Note: the PDK is modified. The flow below ran on ASAP7 with modified .lib files, in which the cells' delays, pin capacitances and power were randomly rescaled. The results are therefore not those of the original ASAP7. The other PDK files (.lef, .gds, wire RC) are unchanged.

`src/rtl/flac_pkg.sv`:
```
// Shared definitions for the FLAC fixed-predictor decoder: FSM states,
// field widths and the zig-zag residual mapping.
package flac_pkg;

  localparam int RICE_PARAM_W = 4;
  localparam int SAMPLE_W     = 16;
  localparam int PRED_ORDER   = 2;

  typedef enum logic [2:0] {
    ST_IDLE,
    ST_PARAM,
    ST_WARMUP,
    ST_UNARY,
    ST_BINARY,
    ST_RECON,
    ST_DONE
  } decState_e;

  // Even codes map to non-negative residuals, odd codes to negative ones;
  // -((u+1)>>1) for odd u is the bitwise complement of u>>1.
  function automatic logic [31:0] zigzagDecode(input logic [31:0] u);
    return u[0] ? ~(u >> 1) : (u >> 1);
  endfunction

endpackage

```
`src/rtl/flac_fixed_decoder_bit_reader.sv`:
```
// MSB-first bit reader over 16-bit words: one bit per consume, the word
// address advances as the last bit of a word is taken, without a stall.
module flac_bit_reader #(
  parameter int ADDR_W = 16
) (
  input  logic              iClock,
  input  logic              iReset,
  input  logic [ADDR_W-1:0] addressStart,
  input  logic [15:0]       word,
  input  logic              consume,
  output logic [ADDR_W-1:0] address,
  output logic              bitValue
);

  logic [3:0] pos;

  // NOTE: flops use non-blocking assignment so pos and address both update from pre-edge values.
  always_ff @(posedge iClock) begin
    if (iReset) begin
      address <= addressStart;
      pos     <= 4'd0;
    end else if (consume) begin
      pos <= pos + 4'd1;
      if (pos == 4'd15) begin
        address <= address + ADDR_W'(1);
      end
    end
  end

  assign bitValue = word[4'd15 - pos];

endmodule

```
`src/rtl/flac_fixed_decoder.sv`:
```
// Streaming FLAC subframe decoder with order-2 fixed prediction.
// Define FLAC_DEC_ERR_CHECK_EN to add the sticky oError flag for runaway unary codes.
module flac_fixed_decoder
  import flac_pkg::*;
#(
  parameter int ADDR_W = 16
`ifdef FLAC_DEC_ERR_CHECK_EN
  ,
  parameter int MAX_Q  = 31
`endif
) (
  input  logic              iClock,
  input  logic              iReset,
  input  logic [15:0]       numSamples,
  input  logic [ADDR_W-1:0] iAddressStart,
  output logic [ADDR_W-1:0] iAddress,
  input  logic [15:0]       iMemory,
  input  logic [ADDR_W-1:0] oAddressStart,
  output logic [ADDR_W-1:0] oAddress,
  output logic [15:0]       oSample,
  output logic              oWrite,
  output logic              done
`ifdef FLAC_DEC_ERR_CHECK_EN
  ,
  output logic              oError
`endif
);

  decState_e state, nextState;

  logic                    consume;
  logic                    bitValue;
  logic [3:0]              bitCnt;
  logic [RICE_PARAM_W-1:0] kReg;
  logic [15:0]             numReg;
  logic [15:0]             remaining;
  logic [15:0]             qCnt;
  logic [14:0]             lsbs;
  logic [SAMPLE_W-2:0]     warmShift;
  logic                    warmIdx;
  logic                    warmWrite;
  logic                    warmLast;
  logic                    qOverflow;
  logic [SAMPLE_W-1:0]     warmSample;
  logic [SAMPLE_W-1:0]     s1, s2;
  logic [SAMPLE_W-1:0]     outSample;
  logic [SAMPLE_W-1:0]     reconSample;
  logic [31:0]             uValue;
  logic [18:0]             s1Ext, s2Ext, residual;

  flac_bit_reader #(.ADDR_W(ADDR_W)) u_reader (
    .iClock       (iClock),
    .iReset       (iReset),
    .addressStart (iAddressStart),
    .word         (iMemory),
    .consume      (consume),
    .address      (iAddress),
    .bitValue     (bitValue)
  );

  assign warmSample = {warmShift, bitValue};
  assign warmLast   = (bitCnt == 4'd15) && (warmIdx || (numReg == 16'd1));

  // Residual reconstruction; 19 bits hold 2*s1 - s2 + r before the 16-bit wrap.
  assign uValue      = ({16'd0, qCnt} << kReg) | {17'd0, lsbs};
  assign residual    = 19'(zigzagDecode(uValue));
  assign s1Ext       = {{3{s1[15]}}, s1};
  assign s2Ext       = {{3{s2[15]}}, s2};
  assign reconSample = 16'((s1Ext << 1) - s2Ext + residual);

`ifdef FLAC_DEC_ERR_CHECK_EN
  assign qOverflow = (qCnt == 16'(MAX_Q));
`else
  assign qOverflow = 1'b0;
`endif

  always_ff @(posedge iClock) begin
    if (iReset) state <= ST_IDLE;
    else        state <= nextState;
  end

  // NOTE: every combinational output is defaulted first so no latch is inferred.
  always_comb begin
    nextState = state;
    unique case (state)
      ST_IDLE:   nextState = (numReg == 16'd0) ? ST_DONE : ST_PARAM;
      ST_PARAM:  if (bitCnt == 4'd3) nextState = ST_WARMUP;
      ST_WARMUP: if (warmLast) nextState = (numReg <= 16'(PRED_ORDER)) ? ST_DONE : ST_UNARY;
      ST_UNARY: begin
        if (bitValue)       nextState = (kReg == '0) ? ST_RECON : ST_BINARY;
        else if (qOverflow) nextState = ST_DONE;
      end
      ST_BINARY: if (bitCnt == 4'(kReg - 4'd1)) nextState = ST_RECON;
      ST_RECON:  nextState = (remaining == 16'd1) ? ST_DONE : ST_UNARY;
      ST_DONE:   nextState = ST_DONE;
      default:   nextState = ST_IDLE;
    endcase
  end

  always_comb begin
    consume = (state == ST_PARAM) || (state == ST_WARMUP) ||
              (state == ST_UNARY) || (state == ST_BINARY);
    oWrite  = warmWrite || (state == ST_RECON);
    oSample = (state == ST_RECON) ? reconSample : outSample;
    // A warm-up write lands in the first DONE cycle, so done waits one more.
    done    = (state == ST_DONE) && !warmWrite;
  end

  always_ff @(posedge iClock) begin
    if (iReset) begin
      numReg    <= numSamples;
      bitCnt    <= 4'd0;
      kReg      <= '0;
      remaining <= 16'd0;
      qCnt      <= 16'd0;
      lsbs      <= 15'd0;
      warmShift <= '0;
      warmIdx   <= 1'b0;
      warmWrite <= 1'b0;
      s1        <= '0;
      s2        <= '0;
      outSample <= '0;
      oAddress  <= oAddressStart;
    end else begin
      bitCnt    <= (state != nextState) ? 4'd0 : bitCnt + 4'd1;
      warmWrite <= (state == ST_WARMUP) && (bitCnt == 4'd15);

      unique case (state)
        ST_IDLE:   remaining <= numReg - 16'(PRED_ORDER);
        ST_PARAM:  kReg <= {kReg[RICE_PARAM_W-2:0], bitValue};
        ST_WARMUP: begin
          warmShift <= {warmShift[SAMPLE_W-3:0], bitValue};
          if (bitCnt == 4'd15) warmIdx <= 1'b1;
        end
        ST_UNARY:  if (!bitValue) qCnt <= qCnt + 16'd1;
        ST_BINARY: lsbs <= {lsbs[13:0], bitValue};
        ST_RECON: begin
          qCnt      <= 16'd0;
          lsbs      <= 15'd0;
          remaining <= remaining - 16'd1;
        end
        default: ;
      endcase

      if ((state == ST_WARMUP) && (bitCnt == 4'd15)) begin
        outSample <= warmSample;
        s1        <= warmSample;
        s2        <= s1;
      end else if (state == ST_RECON) begin
        outSample <= reconSample;
        s1        <= reconSample;
        s2        <= s1;
      end

      if (oWrite) oAddress <= oAddress + ADDR_W'(1);
    end
  end

`ifdef FLAC_DEC_ERR_CHECK_EN
  always_ff @(posedge iClock) begin
    if (iReset) oError <= 1'b0;
    else if ((state == ST_UNARY) && !bitValue && qOverflow) oError <= 1'b1;
  end
`endif

endmodule

```
`config.mk`:
```
export PLATFORM = asap7
export DESIGN_NAME = flac_fixed_decoder
export DESIGN_NICKNAME = d
export VERILOG_FILES = /design/src/rtl/flac_pkg.sv /design/src/rtl/flac_fixed_decoder_bit_reader.sv /design/src/rtl/flac_fixed_decoder.sv
export SDC_FILE = /design/constraint.sdc
export NUM_CORES = 1
export LEC_CHECK = 0
export BC_NLDM_LIB_FILES = /design/modified/asap7sc7p5t_AO_RVT_FF_nldm_211120.lib /design/modified/asap7sc7p5t_INVBUF_RVT_FF_nldm_220122.lib /design/modified/asap7sc7p5t_OA_RVT_FF_nldm_211120.lib /design/modified/asap7sc7p5t_SIMPLE_RVT_FF_nldm_211120.lib /design/modified/asap7sc7p5t_SEQ_RVT_FF_nldm_220123.lib
export BUFFER_PORTS_ARGS = -buffer_cell BUFx4_ASAP7_75t_R
export CAP_MARGIN = 20
export CORE_MARGIN = 1
export CORE_UTILIZATION = 46
export CORNER = BC
export CTS_CLUSTER_SIZE = 10
export DETAILED_ROUTE_END_ITERATION = 8
export PLACE_DENSITY = 0.63
export SETUP_SLACK_MARGIN = 2.0
export SYNTH_ARGS = -nofsm -noshare
export SYNTH_HDL_FRONTEND = slang
export SYNTH_HIERARCHICAL = 1
export SYNTH_MINIMUM_KEEP_SIZE = 0
export SYNTH_SLANG_ARGS = --single-unit
```
`constraint.sdc`:
```
# times in ps, capacitances in fF
create_clock -name iClock -period 1160 [get_ports iClock]
set_clock_uncertainty 10 [all_clocks]
set_input_delay 58 -clock iClock [delete_from_list [all_inputs] [get_ports iClock]]
set_output_delay 58 -clock iClock [all_outputs]
set_load 5 [all_outputs]
```
`asap7_excerpts/config.mk`:
```
# From asap7/config.mk (excerpt)
# A value set with ?= is a default, which the design's own settings replace.
export DONT_USE_CELLS          = *x1p*_ASAP7* *xp*_ASAP7*
export DONT_USE_CELLS          += SDF* ICG*
export MIN_ROUTING_LAYER       ?= M2
export MIN_CLK_ROUTING_LAYER   ?= M4
export MAX_ROUTING_LAYER       ?= M7
```
`asap7_excerpts/tech.lef`:
```
# From asap7/lef/asap7_tech_1x_201209.lef (excerpt)
LAYER M1
  TYPE ROUTING ;
  DIRECTION VERTICAL ;
  PITCH 0.036 ;
  WIDTH 0.018 ;
END M1
LAYER M2
  TYPE ROUTING ;
  DIRECTION HORIZONTAL ;
  WIDTH 0.018 ;
  PITCH 0.045 0.036 ;
END M2
LAYER M3
  TYPE ROUTING ;
  DIRECTION VERTICAL ;
  PITCH 0.036 ;
  WIDTH 0.018 ;
END M3
LAYER M4
  TYPE ROUTING ;
  DIRECTION HORIZONTAL ;
  PITCH 0.048 ;
  WIDTH 0.024 ;
END M4
LAYER M5
  TYPE ROUTING ;
  DIRECTION VERTICAL ;
  PITCH 0.048 ;
  WIDTH 0.024 ;
END M5
LAYER M6
  TYPE ROUTING ;
  DIRECTION HORIZONTAL ;
  PITCH 0.064 ;
  WIDTH 0.032 ;
END M6
LAYER M7
  TYPE ROUTING ;
  DIRECTION VERTICAL ;
  PITCH 0.064 ;
  WIDTH 0.032 ;
  TYPE ROUTING ;
  DIRECTION VERTICAL ;
END M7
# From asap7/lef/asap7sc7p5t_28_R_1x_220121a.lef (excerpt)
SITE asap7sc7p5t
  CLASS CORE ;
  SIZE 0.054 BY 0.270 ;
END asap7sc7p5t
```
`asap7_excerpts/setRC.tcl`:
```
# From asap7/setRC.tcl (excerpt)
# kohm/um and fF/um, for estimates until the routed wires are extracted.
set_layer_rc -layer M2 -resistance 4.62311E-02 -capacitance 1.84542E-01
set_layer_rc -layer M3 -resistance 3.63251E-02 -capacitance 1.53955E-01
set_layer_rc -layer M4 -resistance 2.03083E-02 -capacitance 1.89434E-01
set_layer_rc -layer M5 -resistance 1.93005E-02 -capacitance 1.71593E-01
set_layer_rc -layer M6 -resistance 1.18619E-02 -capacitance 1.76146E-01
set_layer_rc -layer M7 -resistance 1.25311E-02 -capacitance 1.47030E-01
set_wire_rc -signal -resistance 3.23151E-02 -capacitance 1.73323E-01
set_wire_rc -clock -resistance 5.13971E-02 -capacitance 1.44549E-01
```
`asap7_excerpts/modified/cells.lib`:
```
/* Modified .lib (not the original ASAP7 values) */
/* An excerpt, not the whole library; the values are the modified ones that the flow read. It holds,
   for a selection of cell families, the type with the most instances after synthesis. Some cells of
   the worst setup path after synthesis are included. Some of that path's arcs have their delay
   table, with only the index points near the path's slews and loads. Of an arc's conditions, only
   those that set its delay on the path are kept. Further tables are examples, with their first few
   index points only. All files have the units and conditions of the first. Everything else is left
   out. */
/* /design/modified/asap7sc7p5t_AO_RVT_FF_nldm_211120.lib (modified) */
library (asap7sc7p5t_AO_RVT_FF_nldm_211120) {
  delay_model : table_lookup;
  capacitive_load_unit (1,ff);
  leakage_power_unit : "1pW";
  time_unit : "1ps";
  voltage_unit : "1V";
  input_threshold_pct_fall : 50;
  input_threshold_pct_rise : 50;
  nom_voltage : 0.77;
  output_threshold_pct_fall : 50;
  output_threshold_pct_rise : 50;
  slew_lower_threshold_pct_fall : 10;
  slew_lower_threshold_pct_rise : 10;
  slew_upper_threshold_pct_fall : 90;
  slew_upper_threshold_pct_rise : 90;
  lu_table_template (delay_template_7x7_x1) {
    variable_1 : input_net_transition;
    variable_2 : total_output_net_capacitance;
  }
  cell (AO21x1_ASAP7_75t_R) {
    area : 0.08748;
    leakage_power () {
      value : 78.7345;
    }
    pin (Y) {
      direction : output;
      function : "(A1 * A2) + (B)";
    }
    pin (A1) {
      direction : input;
      capacitance : 0.607608;
    }
    pin (A2) {
      direction : input;
      capacitance : 0.62149;
    }
    pin (B) {
      direction : input;
      capacitance : 0.621774;
    }
  }
  cell (AO221x1_ASAP7_75t_R) {
    area : 0.1458;
    pin (Y) {
      direction : output;
      function : "(A1 * A2) + (B1 * B2) + (C)";
      timing () {
        related_pin : "B2";
        timing_sense : positive_unate;
        timing_type : combinational;
        when : "(A1 * !A2 * B1 * !C)";
        cell_fall (delay_template_7x7_x1) {
          index_1 ("10, 20, 40");
          index_2 ("0.72, 1.44, 2.88");
          values ( \
            "31.62, 35.5321, 42.009", \
            "36.0953, 39.9863, 46.4404", \
            "43.4608, 47.4109, 53.9886" \
          );
        }
      }
    }
    pin (A1) {
      direction : input;
      capacitance : 0.51391;
    }
    pin (A2) {
      direction : input;
      capacitance : 0.480408;
    }
    pin (B1) {
      direction : input;
      capacitance : 0.559026;
    }
    pin (B2) {
      direction : input;
      capacitance : 0.526834;
    }
    pin (C) {
      direction : input;
      capacitance : 0.523724;
    }
  }
}
/* /design/modified/asap7sc7p5t_INVBUF_RVT_FF_nldm_220122.lib (modified) */
library (asap7sc7p5t_INVBUF_RVT_FF_nldm_211120) {
  lu_table_template (delay_template_7x7_x1) {
    variable_1 : input_net_transition;
    variable_2 : total_output_net_capacitance;
  }
  cell (BUFx2_ASAP7_75t_R) {
    area : 0.0729;
    leakage_power () {
      value : 103.505;
    }
    pin (Y) {
      direction : output;
      function : "A";
      timing () {
        related_pin : "A";
        timing_sense : positive_unate;
        timing_type : combinational;
        cell_fall (delay_template_7x7_x1) {
          index_1 ("10, 20, 40, 80");
          index_2 ("1.44, 2.88, 5.76, 11.52");
          values ( \
            "15.1833, 17.4176, 21.2416, 28.2509", \
            "18.3402, 20.5832, 24.41, 31.3767", \
            "23.1422, 25.5159, 29.4732, 36.5314", \
            "29.8294, 32.3886, 36.4548, 43.7085" \
          );
        }
      }
    }
    pin (A) {
      direction : input;
      capacitance : 0.727073;
    }
  }
  cell (INVx1_ASAP7_75t_R) {
    area : 0.04374;
    leakage_power () {
      value : 40.4441;
    }
    pin (Y) {
      direction : output;
      function : "!A";
      timing () {
        related_pin : "A";
        timing_sense : negative_unate;
        timing_type : combinational;
        cell_rise (delay_template_7x7_x1) {
          index_1 ("5, 10, 20");
          index_2 ("0.72, 1.44, 2.88");
          values ( \
            "5.50842, 7.60293, 11.7043", \
            "7.07598, 9.38648, 13.4694", \
            "9.29438, 12.3634, 17.1995" \
          );
        }
      }
    }
    pin (A) {
      direction : input;
      capacitance : 0.587996;
    }
  }
}
/* /design/modified/asap7sc7p5t_OA_RVT_FF_nldm_211120.lib (modified) */
library (asap7sc7p5t_OA_RVT_FF_nldm_211120) {
  lu_table_template (delay_template_7x7_x1) {
    variable_1 : input_net_transition;
    variable_2 : total_output_net_capacitance;
  }
  power_lut_template (power_template_7x7_x1) {
    variable_1 : input_transition_time;
    variable_2 : total_output_net_capacitance;
  }
  cell (OA211x2_ASAP7_75t_R) {
    area : 0.11664;
    leakage_power () {
      value : 104.376;
    }
    pin (Y) {
      direction : output;
      function : "(A1 * B * C) + (A2 * B * C)";
      internal_power () {
        related_pin : "C";
        when : "(!A1 * A2 * B)";
        rise_power (power_template_7x7_x1) {
          index_1 ("5, 10, 20");
          index_2 ("1.44, 2.88, 5.76");
          values ( \
            "0.328945, 0.337544, 0.350779", \
            "0.325894, 0.334202, 0.347552", \
            "0.322108, 0.329127, 0.33322" \
          );
        }
      }
    }
    pin (A1) {
      direction : input;
      capacitance : 0.633164;
    }
    pin (A2) {
      direction : input;
      capacitance : 0.66739;
    }
    pin (B) {
      direction : input;
      capacitance : 0.51131;
    }
    pin (C) {
      direction : input;
      capacitance : 0.523295;
    }
  }
  cell (OA21x2_ASAP7_75t_R) {
    area : 0.10206;
    pin (Y) {
      direction : output;
      function : "(A1 * B) + (A2 * B)";
      timing () {
        related_pin : "A2";
        timing_sense : positive_unate;
        timing_type : combinational;
        cell_rise (delay_template_7x7_x1) {
          index_1 ("10, 20");
          index_2 ("1.44, 2.88, 5.76");
          values ( \
            "23.2296, 26.7842, 32.8968", \
            "27.0463, 30.5917, 36.707" \
          );
        }
      }
    }
    pin (A1) {
      direction : input;
      capacitance : 0.723478;
    }
    pin (A2) {
      direction : input;
      capacitance : 0.758733;
    }
    pin (B) {
      direction : input;
      capacitance : 0.744496;
    }
  }
}
/* /design/modified/asap7sc7p5t_SIMPLE_RVT_FF_nldm_211120.lib (modified) */
library (asap7sc7p5t_SIMPLE_RVT_FF_nldm_250407) {
  lu_table_template (delay_template_7x7) {
    variable_1 : input_net_transition;
    variable_2 : total_output_net_capacitance;
  }
  power_lut_template (power_template_7x7) {
    variable_1 : input_transition_time;
    variable_2 : total_output_net_capacitance;
  }
  cell (AND2x2_ASAP7_75t_R) {
    area : 0.08748;
    cell_leakage_power : 100.528;
    leakage_power () {
      value : 100.528;
    }
    pin (Y) {
      direction : output;
      function : "(A * B)";
      timing () {
        related_pin : "A";
        timing_sense : positive_unate;
        timing_type : combinational;
        cell_rise (delay_template_7x7) {
          index_1 ("5, 10");
          index_2 ("1.44, 2.88, 5.76");
          values ( \
            "12.9006, 15.1096, 18.9201", \
            "13.7617, 15.9686, 19.774" \
          );
        }
      }
    }
    pin (A) {
      direction : input;
      capacitance : 0.480698;
    }
    pin (B) {
      direction : input;
      capacitance : 0.490459;
    }
  }
  cell (FAx1_ASAP7_75t_R) {
    area : 0.20412;
    cell_leakage_power : 209.419;
    leakage_power () {
      value : 209.419;
    }
    pin (CON) {
      direction : output;
      function : "(!A * !B) + (!A * !CI) + (!B * !CI)";
    }
    pin (SN) {
      direction : output;
      function : "(A * B * !CI) + (A * !B * CI) + (!A * B * CI) + (!A * !B * !CI)";
      timing () {
        related_pin : "CI";
        timing_sense : positive_unate;
        timing_type : combinational;
        when : "(!A * B)";
        cell_fall (delay_template_7x7) {
          index_1 ("5, 10");
          index_2 ("1.44, 2.88, 5.76, 11.52");
          values ( \
            "30.0771, 45.3917, 75.7308, 136.252", \
            "31.2998, 46.6673, 77.0853, 137.667" \
          );
        }
      }
    }
    pin (A) {
      direction : input;
      capacitance : 1.98198;
    }
    pin (B) {
      direction : input;
      capacitance : 2.17472;
    }
    pin (CI) {
      direction : input;
      capacitance : 1.60175;
    }
  }
  cell (NAND2x1_ASAP7_75t_R) {
    area : 0.08748;
    cell_leakage_power : 127.79;
    leakage_power () {
      value : 127.79;
    }
    pin (Y) {
      direction : output;
      function : "(!A) + (!B)";
      timing () {
        related_pin : "B";
        timing_sense : negative_unate;
        timing_type : combinational;
        cell_rise (delay_template_7x7) {
          index_1 ("5, 10, 20");
          index_2 ("2.88, 5.76, 11.52");
          values ( \
            "18.9069, 30.7424, 54.1156", \
            "21.3909, 33.3094, 56.7573", \
            "26.5878, 38.5283, 62.0612" \
          );
        }
      }
      internal_power () {
        related_pin : "B";
        rise_power (power_template_7x7) {
          index_1 ("5, 10");
          index_2 ("0.72, 1.44");
          values ( \
            "0.264172, 0.288825", \
            "0.24094, 0.26233" \
          );
        }
      }
    }
    pin (A) {
      direction : input;
      capacitance : 1.1653;
    }
    pin (B) {
      direction : input;
      capacitance : 1.16699;
    }
  }
  cell (NOR2x1_ASAP7_75t_R) {
    area : 0.08748;
    cell_leakage_power : 63.7633;
    leakage_power () {
      value : 63.7633;
    }
    pin (Y) {
      direction : output;
      function : "(!A * !B)";
      timing () {
        related_pin : "A";
        timing_sense : negative_unate;
        timing_type : combinational;
        cell_rise (delay_template_7x7) {
          index_1 ("5, 10");
          index_2 ("0.72, 1.44, 2.88");
          values ( \
            "7.96274, 10.1797, 14.5158", \
            "9.39302, 11.6807, 16.0385" \
          );
        }
      }
    }
    pin (A) {
      direction : input;
      capacitance : 1.20928;
    }
    pin (B) {
      direction : input;
      capacitance : 1.22565;
    }
  }
  cell (OR3x1_ASAP7_75t_R) {
    area : 0.08748;
    cell_leakage_power : 100.473;
    leakage_power () {
      value : 100.473;
    }
    pin (Y) {
      direction : output;
      function : "(A) + (B) + (C)";
      timing () {
        related_pin : "A";
        timing_sense : positive_unate;
        timing_type : combinational;
        cell_rise (delay_template_7x7) {
          index_1 ("5, 10");
          index_2 ("0.72, 1.44, 2.88");
          values ( \
            "12.5818, 15.2033, 20.1169", \
            "14.3542, 16.979, 21.9021" \
          );
        }
      }
    }
    pin (A) {
      direction : input;
      capacitance : 0.640621;
    }
    pin (B) {
      direction : input;
      capacitance : 0.600923;
    }
    pin (C) {
      direction : input;
      capacitance : 0.633343;
    }
  }
  cell (XNOR2x2_ASAP7_75t_R) {
    area : 0.16038;
    cell_leakage_power : 263.964;
    leakage_power () {
      value : 263.964;
    }
    pin (Y) {
      direction : output;
      function : "(A * B) + (!A * !B)";
    }
    pin (A) {
      direction : input;
      capacitance : 1.34198;
    }
    pin (B) {
      direction : input;
      capacitance : 1.25778;
    }
  }
  cell (XOR2x2_ASAP7_75t_R) {
    area : 0.16038;
    pin (Y) {
      direction : output;
      function : "(A * !B) + (!A * B)";
      timing () {
        related_pin : "B";
        timing_sense : positive_unate;
        timing_type : combinational;
        when : "!A";
        cell_fall (delay_template_7x7) {
          index_1 ("10, 20, 40");
          index_2 ("1.44, 2.88");
          values ( \
            "20.7624, 23.441", \
            "23.1847, 25.8612", \
            "27.2636, 30.0006" \
          );
        }
      }
    }
    pin (A) {
      direction : input;
      capacitance : 1.23482;
    }
    pin (B) {
      direction : input;
      capacitance : 1.34136;
    }
  }
}
/* /design/modified/asap7sc7p5t_SEQ_RVT_FF_nldm_220123.lib (modified) */
library (asap7sc7p5t_SEQ_RVT_FF_nldm_220123) {
  lu_table_template (delay_template_7x7) {
    variable_1 : input_net_transition;
    variable_2 : total_output_net_capacitance;
  }
  power_lut_template (passive_power_template_7x1) {
    variable_1 : input_transition_time;
  }
  cell (DFFHQNx1_ASAP7_75t_R) {
    area : 0.2916;
    leakage_power () {
      value : 176.317;
    }
    pin (QN) {
      direction : output;
      function : "IQN";
      timing () {
        related_pin : "CLK";
        timing_sense : non_unate;
        timing_type : rising_edge;
        cell_fall (delay_template_7x7) {
          index_1 ("5, 10");
          index_2 ("2.88, 5.76");
          values ( \
            "37.8246, 45.8872", \
            "39.2165, 47.2781" \
          );
        }
      }
    }
    pin (CLK) {
      direction : input;
      capacitance : 0.454149;
      internal_power () {
        when : "(!D * !QN)";
        fall_power (passive_power_template_7x1) {
          index_1 ("5, 10");
          values ( \
            "1.02921, 1.0209" \
          );
        }
      }
    }
    pin (D) {
      direction : input;
      capacitance : 0.540574;
    }
    ff (IQN,IQNN) {
      clocked_on : "CLK";
      next_state : "!D";
    }
  }
}
```
# results with the modified .lib
Use of the excerpt's cells after synthesis.
Cells by type: DFFHQNx1 (count 175, area 51.030 sq um); INVx1 (count 126, area 5.511 sq um); NAND2x1 (count 101, area 8.835 sq um); AND2x2 (count 99, area 8.661 sq um); AO21x1 (count 91, area 7.961 sq um); OA211x2 (count 90, area 10.498 sq um); BUFx2 (count 71, area 5.176 sq um); OR3x1 (count 58, area 5.074 sq um); NOR2x1 (count 53, area 4.636 sq um); XNOR2x2 (count 51, area 8.179 sq um); OA21x2 (count 47, area 4.797 sq um); XOR2x2 (count 28, area 4.491 sq um); FAx1 (count 15, area 3.062 sq um); AO221x1 (count 8, area 1.166 sq um); other types (27) (count 291, area 34.073 sq um); total (count 1304, area 163.150 sq um).

Cell delays on the worst setup path before layout. Ideal clock, no wire load.

Path kind: register -> output. Clock arrival at the launching flip-flop: 0.0 ps.

Arcs: DFFHQNx1 (timing arc CLK->QN, edges rise->fall, slew at the input 0.0 ps, output load 3.64 fF, arc delay 38.6 ps); BUFx2 (timing arc A->Y, edges fall->fall, slew at the input 25.7 ps, output load 10.79 fF, arc delay 32.0 ps); BUFx2 (timing arc A->Y, edges fall->fall, slew at the input 29.9 ps, output load 7.16 fF, arc delay 28.6 ps); BUFx2 (timing arc A->Y, edges fall->fall, slew at the input 21.3 ps, output load 5.64 fF, arc delay 24.6 ps); OA211x2 (timing arc B->Y, edges fall->fall, slew at the input 17.4 ps, output load 0.62 fF, arc delay 39.0 ps); AO21x1 (timing arc B->Y, edges fall->fall, slew at the input 12.9 ps, output load 1.69 fF, arc delay 29.7 ps); INVx1 (timing arc A->Y, edges fall->rise, slew at the input 19.0 ps, output load 0.76 fF, arc delay 9.2 ps); OA21x2 (timing arc A2->Y, edges rise->rise, slew at the input 10.8 ps, output load 1.26 fF, arc delay 23.1 ps); XNOR2x2 (timing arc B->Y, edges rise->fall, slew at the input 12.4 ps, output load 1.60 fF, arc delay 27.6 ps); FAx1 (timing arc CI->SN, edges fall->fall, slew at the input 10.0 ps, output load 4.00 fF, arc delay 58.5 ps); FAx1 (timing arc B->CON, edges fall->rise, slew at the input 52.7 ps, output load 1.92 fF, arc delay 29.5 ps); INVx1 (timing arc A->Y, edges rise->fall, slew at the input 38.4 ps, output load 0.52 fF, arc delay 8.8 ps); AO221x1 (timing arc B2->Y, edges fall->fall, slew at the input 11.2 ps, output load 2.33 fF, arc delay 40.1 ps); AO21x1 (timing arc A1->Y, edges fall->fall, slew at the input 25.7 ps, output load 1.95 fF, arc delay 35.6 ps); AO21x1 (timing arc A2->Y, edges fall->fall, slew at the input 20.2 ps, output load 3.43 fF, arc delay 37.7 ps); AO21x1 (timing arc A1->Y, edges fall->fall, slew at the input 30.4 ps, output load 1.33 fF, arc delay 34.5 ps); XOR2x2 (timing arc B->Y, edges fall->fall, slew at the input 16.1 ps, output load 1.17 fF, arc delay 21.7 ps); NAND2x1 (timing arc B->Y, edges fall->rise, slew at the input 8.2 ps, output load 4.01 fF, arc delay 25.2 ps); OAI21x1 (timing arc B->Y, edges rise->fall, slew at the input 49.6 ps, output load 5.00 fF, arc delay 37.1 ps).

Arrival time: 580.9 ps. Required time: 1092.0 ps. Path slack: 511.1 ps.

# results with the modified .lib
==> flow_metrics.env <==
export IMPL_r2r_end="outSample[14]$_SDFF_PP0_"
export IMPL_portBuffers=115
export IMPL_drv_slew=0
export IMPL_hold_viol=0
export IMPL_grt_util_all_layers_pct=9.35
export IMPL_first_pass_iters=4
export IMPL_synth_distinct_cells=41
export IMPL_hpwl_um=2330
export IMPL_grt_pass1_wl_um=5340
export IMPL_synth_comb_area_leader="compound AO/OA/AOI/OAI gates"
export IMPL_synthesis_area_um2=163
export IMPL_period_share_pct=72.5
export IMPL_grt_max_degree=89
export IMPL_required_ps=1092
export IMPL_slew_headroom_pct=7.42
export IMPL_drtIter0Drc=290
export IMPL_syn_nets=1385
export IMPL_place_area_um2=174
export IMPL_fin_nets=1469
export IMPL_cp_depth=16
export IMPL_dp_cells=1485
export IMPL_antenna_left=0
export IMPL_ff2ff_setup_slack_ps=457
export IMPL_fin_hold_ws_ps=5.10
export IMPL_synth_seq_cells=175
export IMPL_chipHeight_um=20.8
export IMPL_cts_num_sinks=175
export IMPL_synth_xor_area_share_pct=7.77
export IMPL_crit_top_cell="AO21x1"
export IMPL_via_count=11700
export IMPL_drive_above_1_share_pct=39.5
export IMPL_cpPeakStageDelay_ps=92
export IMPL_die_width_um=20.8
export IMPL_status="complete, no violations"
export IMPL_worstHoldStart="iAddressStart[2]"
export IMPL_synth_compound_area_share_pct=26.2
export IMPL_p_leak_nw=154
export IMPL_rr_worst_depth=16
export IMPL_setup_viol=0
export IMPL_ios=116
export IMPL_r2r_start="kReg[0]$_SDFFE_PP0P_"
export IMPL_path_clk_slew_ps=16
export IMPL_die_area_um2=434
export IMPL_hold_end="u_reader/address[2]$_DFFE_PP_"
export IMPL_endpoint_kind="output port"
export IMPL_cts_buffers=17
export IMPL_cts_tree="done"
export IMPL_avgRoutedWirePerCell_um=2.15
export IMPL_synth_warnings=33
export IMPL_core_um2=350
export IMPL_wl_um=3300
export IMPL_setup_tns_ps=0
export IMPL_clkLatencyLatePin_ps=73
export IMPL_crit_start="kReg[0]$_SDFFE_PP0P_"
export IMPL_startpoint_type="flip-flop"
export IMPL_hp_class="in -> reg"
export IMPL_period_minus_slack_ps=841
export IMPL_synthAdderAreaFrac_pct=2.76
export IMPL_antenna_cells=0
export IMPL_fmax_mhz=1190
export IMPL_min_path_cells=3
export IMPL_yosys_area_share_simple_pct=25.1
export IMPL_htreeDepth=4
export IMPL_final_area_um2=183
export IMPL_cp_arrival_ps=773
export IMPL_synth_cells=1304
export IMPL_avgSynthCellArea_um2=0.125
export IMPL_rows=69
export IMPL_initial_core_util_pct=46.6
export IMPL_grt_pass1_vias=11100
export IMPL_grt_ovfl_total=0
export IMPL_drv_cap=0
export IMPL_cp_max_fo=28
export IMPL_clockBufferDepth=2
export IMPL_irDropWorstVdd_mv=1.56
export IMPL_fin_util_pct=52.4
export IMPL_syn_to_final_growth_pct=12.4
export IMPL_synth_top_flop_cell="DFFHQNx1"
export IMPL_seq_area_frac_synth_pct=31.3
export IMPL_async_flop_share_pct=0
export IMPL_crit_family="compound AO/OA/AOI/OAI gates"
export IMPL_root_buffer="BUFx4"
export IMPL_worstSetupPathType="reg -> out"
export IMPL_worstMarginPinSlew_ps=296
export IMPL_drc=0
export IMPL_gp_congestion=0.560
export IMPL_power_density_mw_per_mm2=4810
export IMPL_crit_slowest_cell="DFFHQNx1"
export IMPL_fillCellCount=1855
export IMPL_cp_cell_sequence="INVx1, OA211x2, OR2x2, AOI21x1, OA21x2, XNOR2x2, FAx1, OR2x2, AO221x1, AO21x1, AO21x1, AO21x1, XOR2x2, NAND2x1, OAI21x1, BUFx4"
export IMPL_via_per_inst=7.61
export IMPL_rsz0062_at_grt="no"
export IMPL_worstPathBufferInverterCount=2
export IMPL_fin_cells=1539
==> flip-flops by register name (all words and copies together) (netlist names) <==
register          cells
oAddress             16
u_reader/address     16
warmWrite             1
warmShift            15
numReg               16
s1                   16
u_reader/pos          4
outSample            16
state                 3
remaining            16
s2                   16
warmIdx               1
bitCnt                4
kReg                  4
qCnt                 16
lsbs                 15
==> Yosys cell counts (39+ instances only) <==
master | instances | share of area, %
AND3x1 | 54 | 2.9
NAND2x1 | 101 | 5.4
OR3x1 | 58 | 3.1
DFFHQNx1 | 175 | 31
NOR2x1 | 53 | 2.8
AND2x2 | 99 | 5.3
AO21x1 | 91 | 4.9
AOI21x1 | 39 | 2.8
OA211x2 | 90 | 6.4
BUFx2 | 71 | 3.2
INVx1 | 126 | 3.4
OA21x2 | 47 | 2.9
XNOR2x2 | 51 | 5.0
==> cells by family (layout without fill, tap and decap cells) <==
logic type	after synthesis	in the layout
buffers and inverters	202	299
XOR/XNOR	79	79
AND/OR/NAND/NOR	452	452
adder cells (fa/ha/maj)	26	26
AO/OA/AOI/OAI	370	370
flip-flops	175	175
==> per-layer routing <==
metal	vias to the layer above	routed length, um	GRT usage [%]
M5	0	95	2.07
M7	-	0	0
M4	109	195	2.18
M3	479	1650	19.2
M1	4655	-	-
M6	0	0	0
M2	6470	1360	21.9
==> through the flow <==
step	total power [W]	worst slack [ps]
finish	0.000881	319
global route	0.000901	288
CTS	0.000884	320
detailed placement	0.000609	397
global placement	0.000608	402
floorplan	0.000576	511
==> layout make-up <==
cell class	count	area, um2	share of cell area (%)
clock inverter	10	3.06	1.67
multi-input combinational	927	101	55.1
timing repair buffer	141	13.8	7.51
sequential	175	51.0	27.8
tap	138	4.02	2.20
inverter	126	5.53	3.01
clock buffer	22	4.97	2.71
==> timing repair <==
action | 4_1_cts | 5_1_grt
endpoints found under the hold margin | 21 | 0
setup buffers | 0 | 0
hold buffers | 21 | 0
resized for setup | 0 | 0
==> where the power goes <==
part | internal, W | switching, W | total (W)
registers | 0.000336 | 0.0000178 | 0.000354
clock network | 0.000176 | 0.000104 | 0.000280
logic | 0.000144 | 0.000103 | 0.000247
total | 0.000656 | 0.000225 | 0.000881
==> worst reg2reg max path: cells and delay by family, from the launching register on <==
family | cells | stage delay, ps
AND/OR/NAND/NOR | 5 | 112
AO/OA/AOI/OAI | 7 | 296
flip-flops | 1 | 92
adder cells (fa/ha/maj) | 1 | 51
XOR/XNOR | 2 | 64
buffers and inverters | 1 | 74
==> worst max-delay path by stage <==
stage	to	slack, ps
floorplan	oSample[11]	511
global placement	oSample[11]	402
detailed placement	oSample[11]	397
CTS	oSample[11]	320
global route	oSample[11]	288
finish	oSample[11]	319
==> placed cells by master (no fill, tap or decap), types with 23 or more instances in the layout <==
cell	n
AND2x2	99
AND3x1	54
AO21x1	91
AOI21x1	39
BUFx4	116
DFFHQNx1	175
INVx1	125
NAND2x1	100
NOR2x1	53
OA211x2	90
OA21x2	47
OAI21x1	34
OAI22x1	23
OR2x2	28
OR3x1	58
OR4x1	23
XNOR2x2	51
XOR2x2	28
Note: power is estimated with default switching activity, not from simulation.
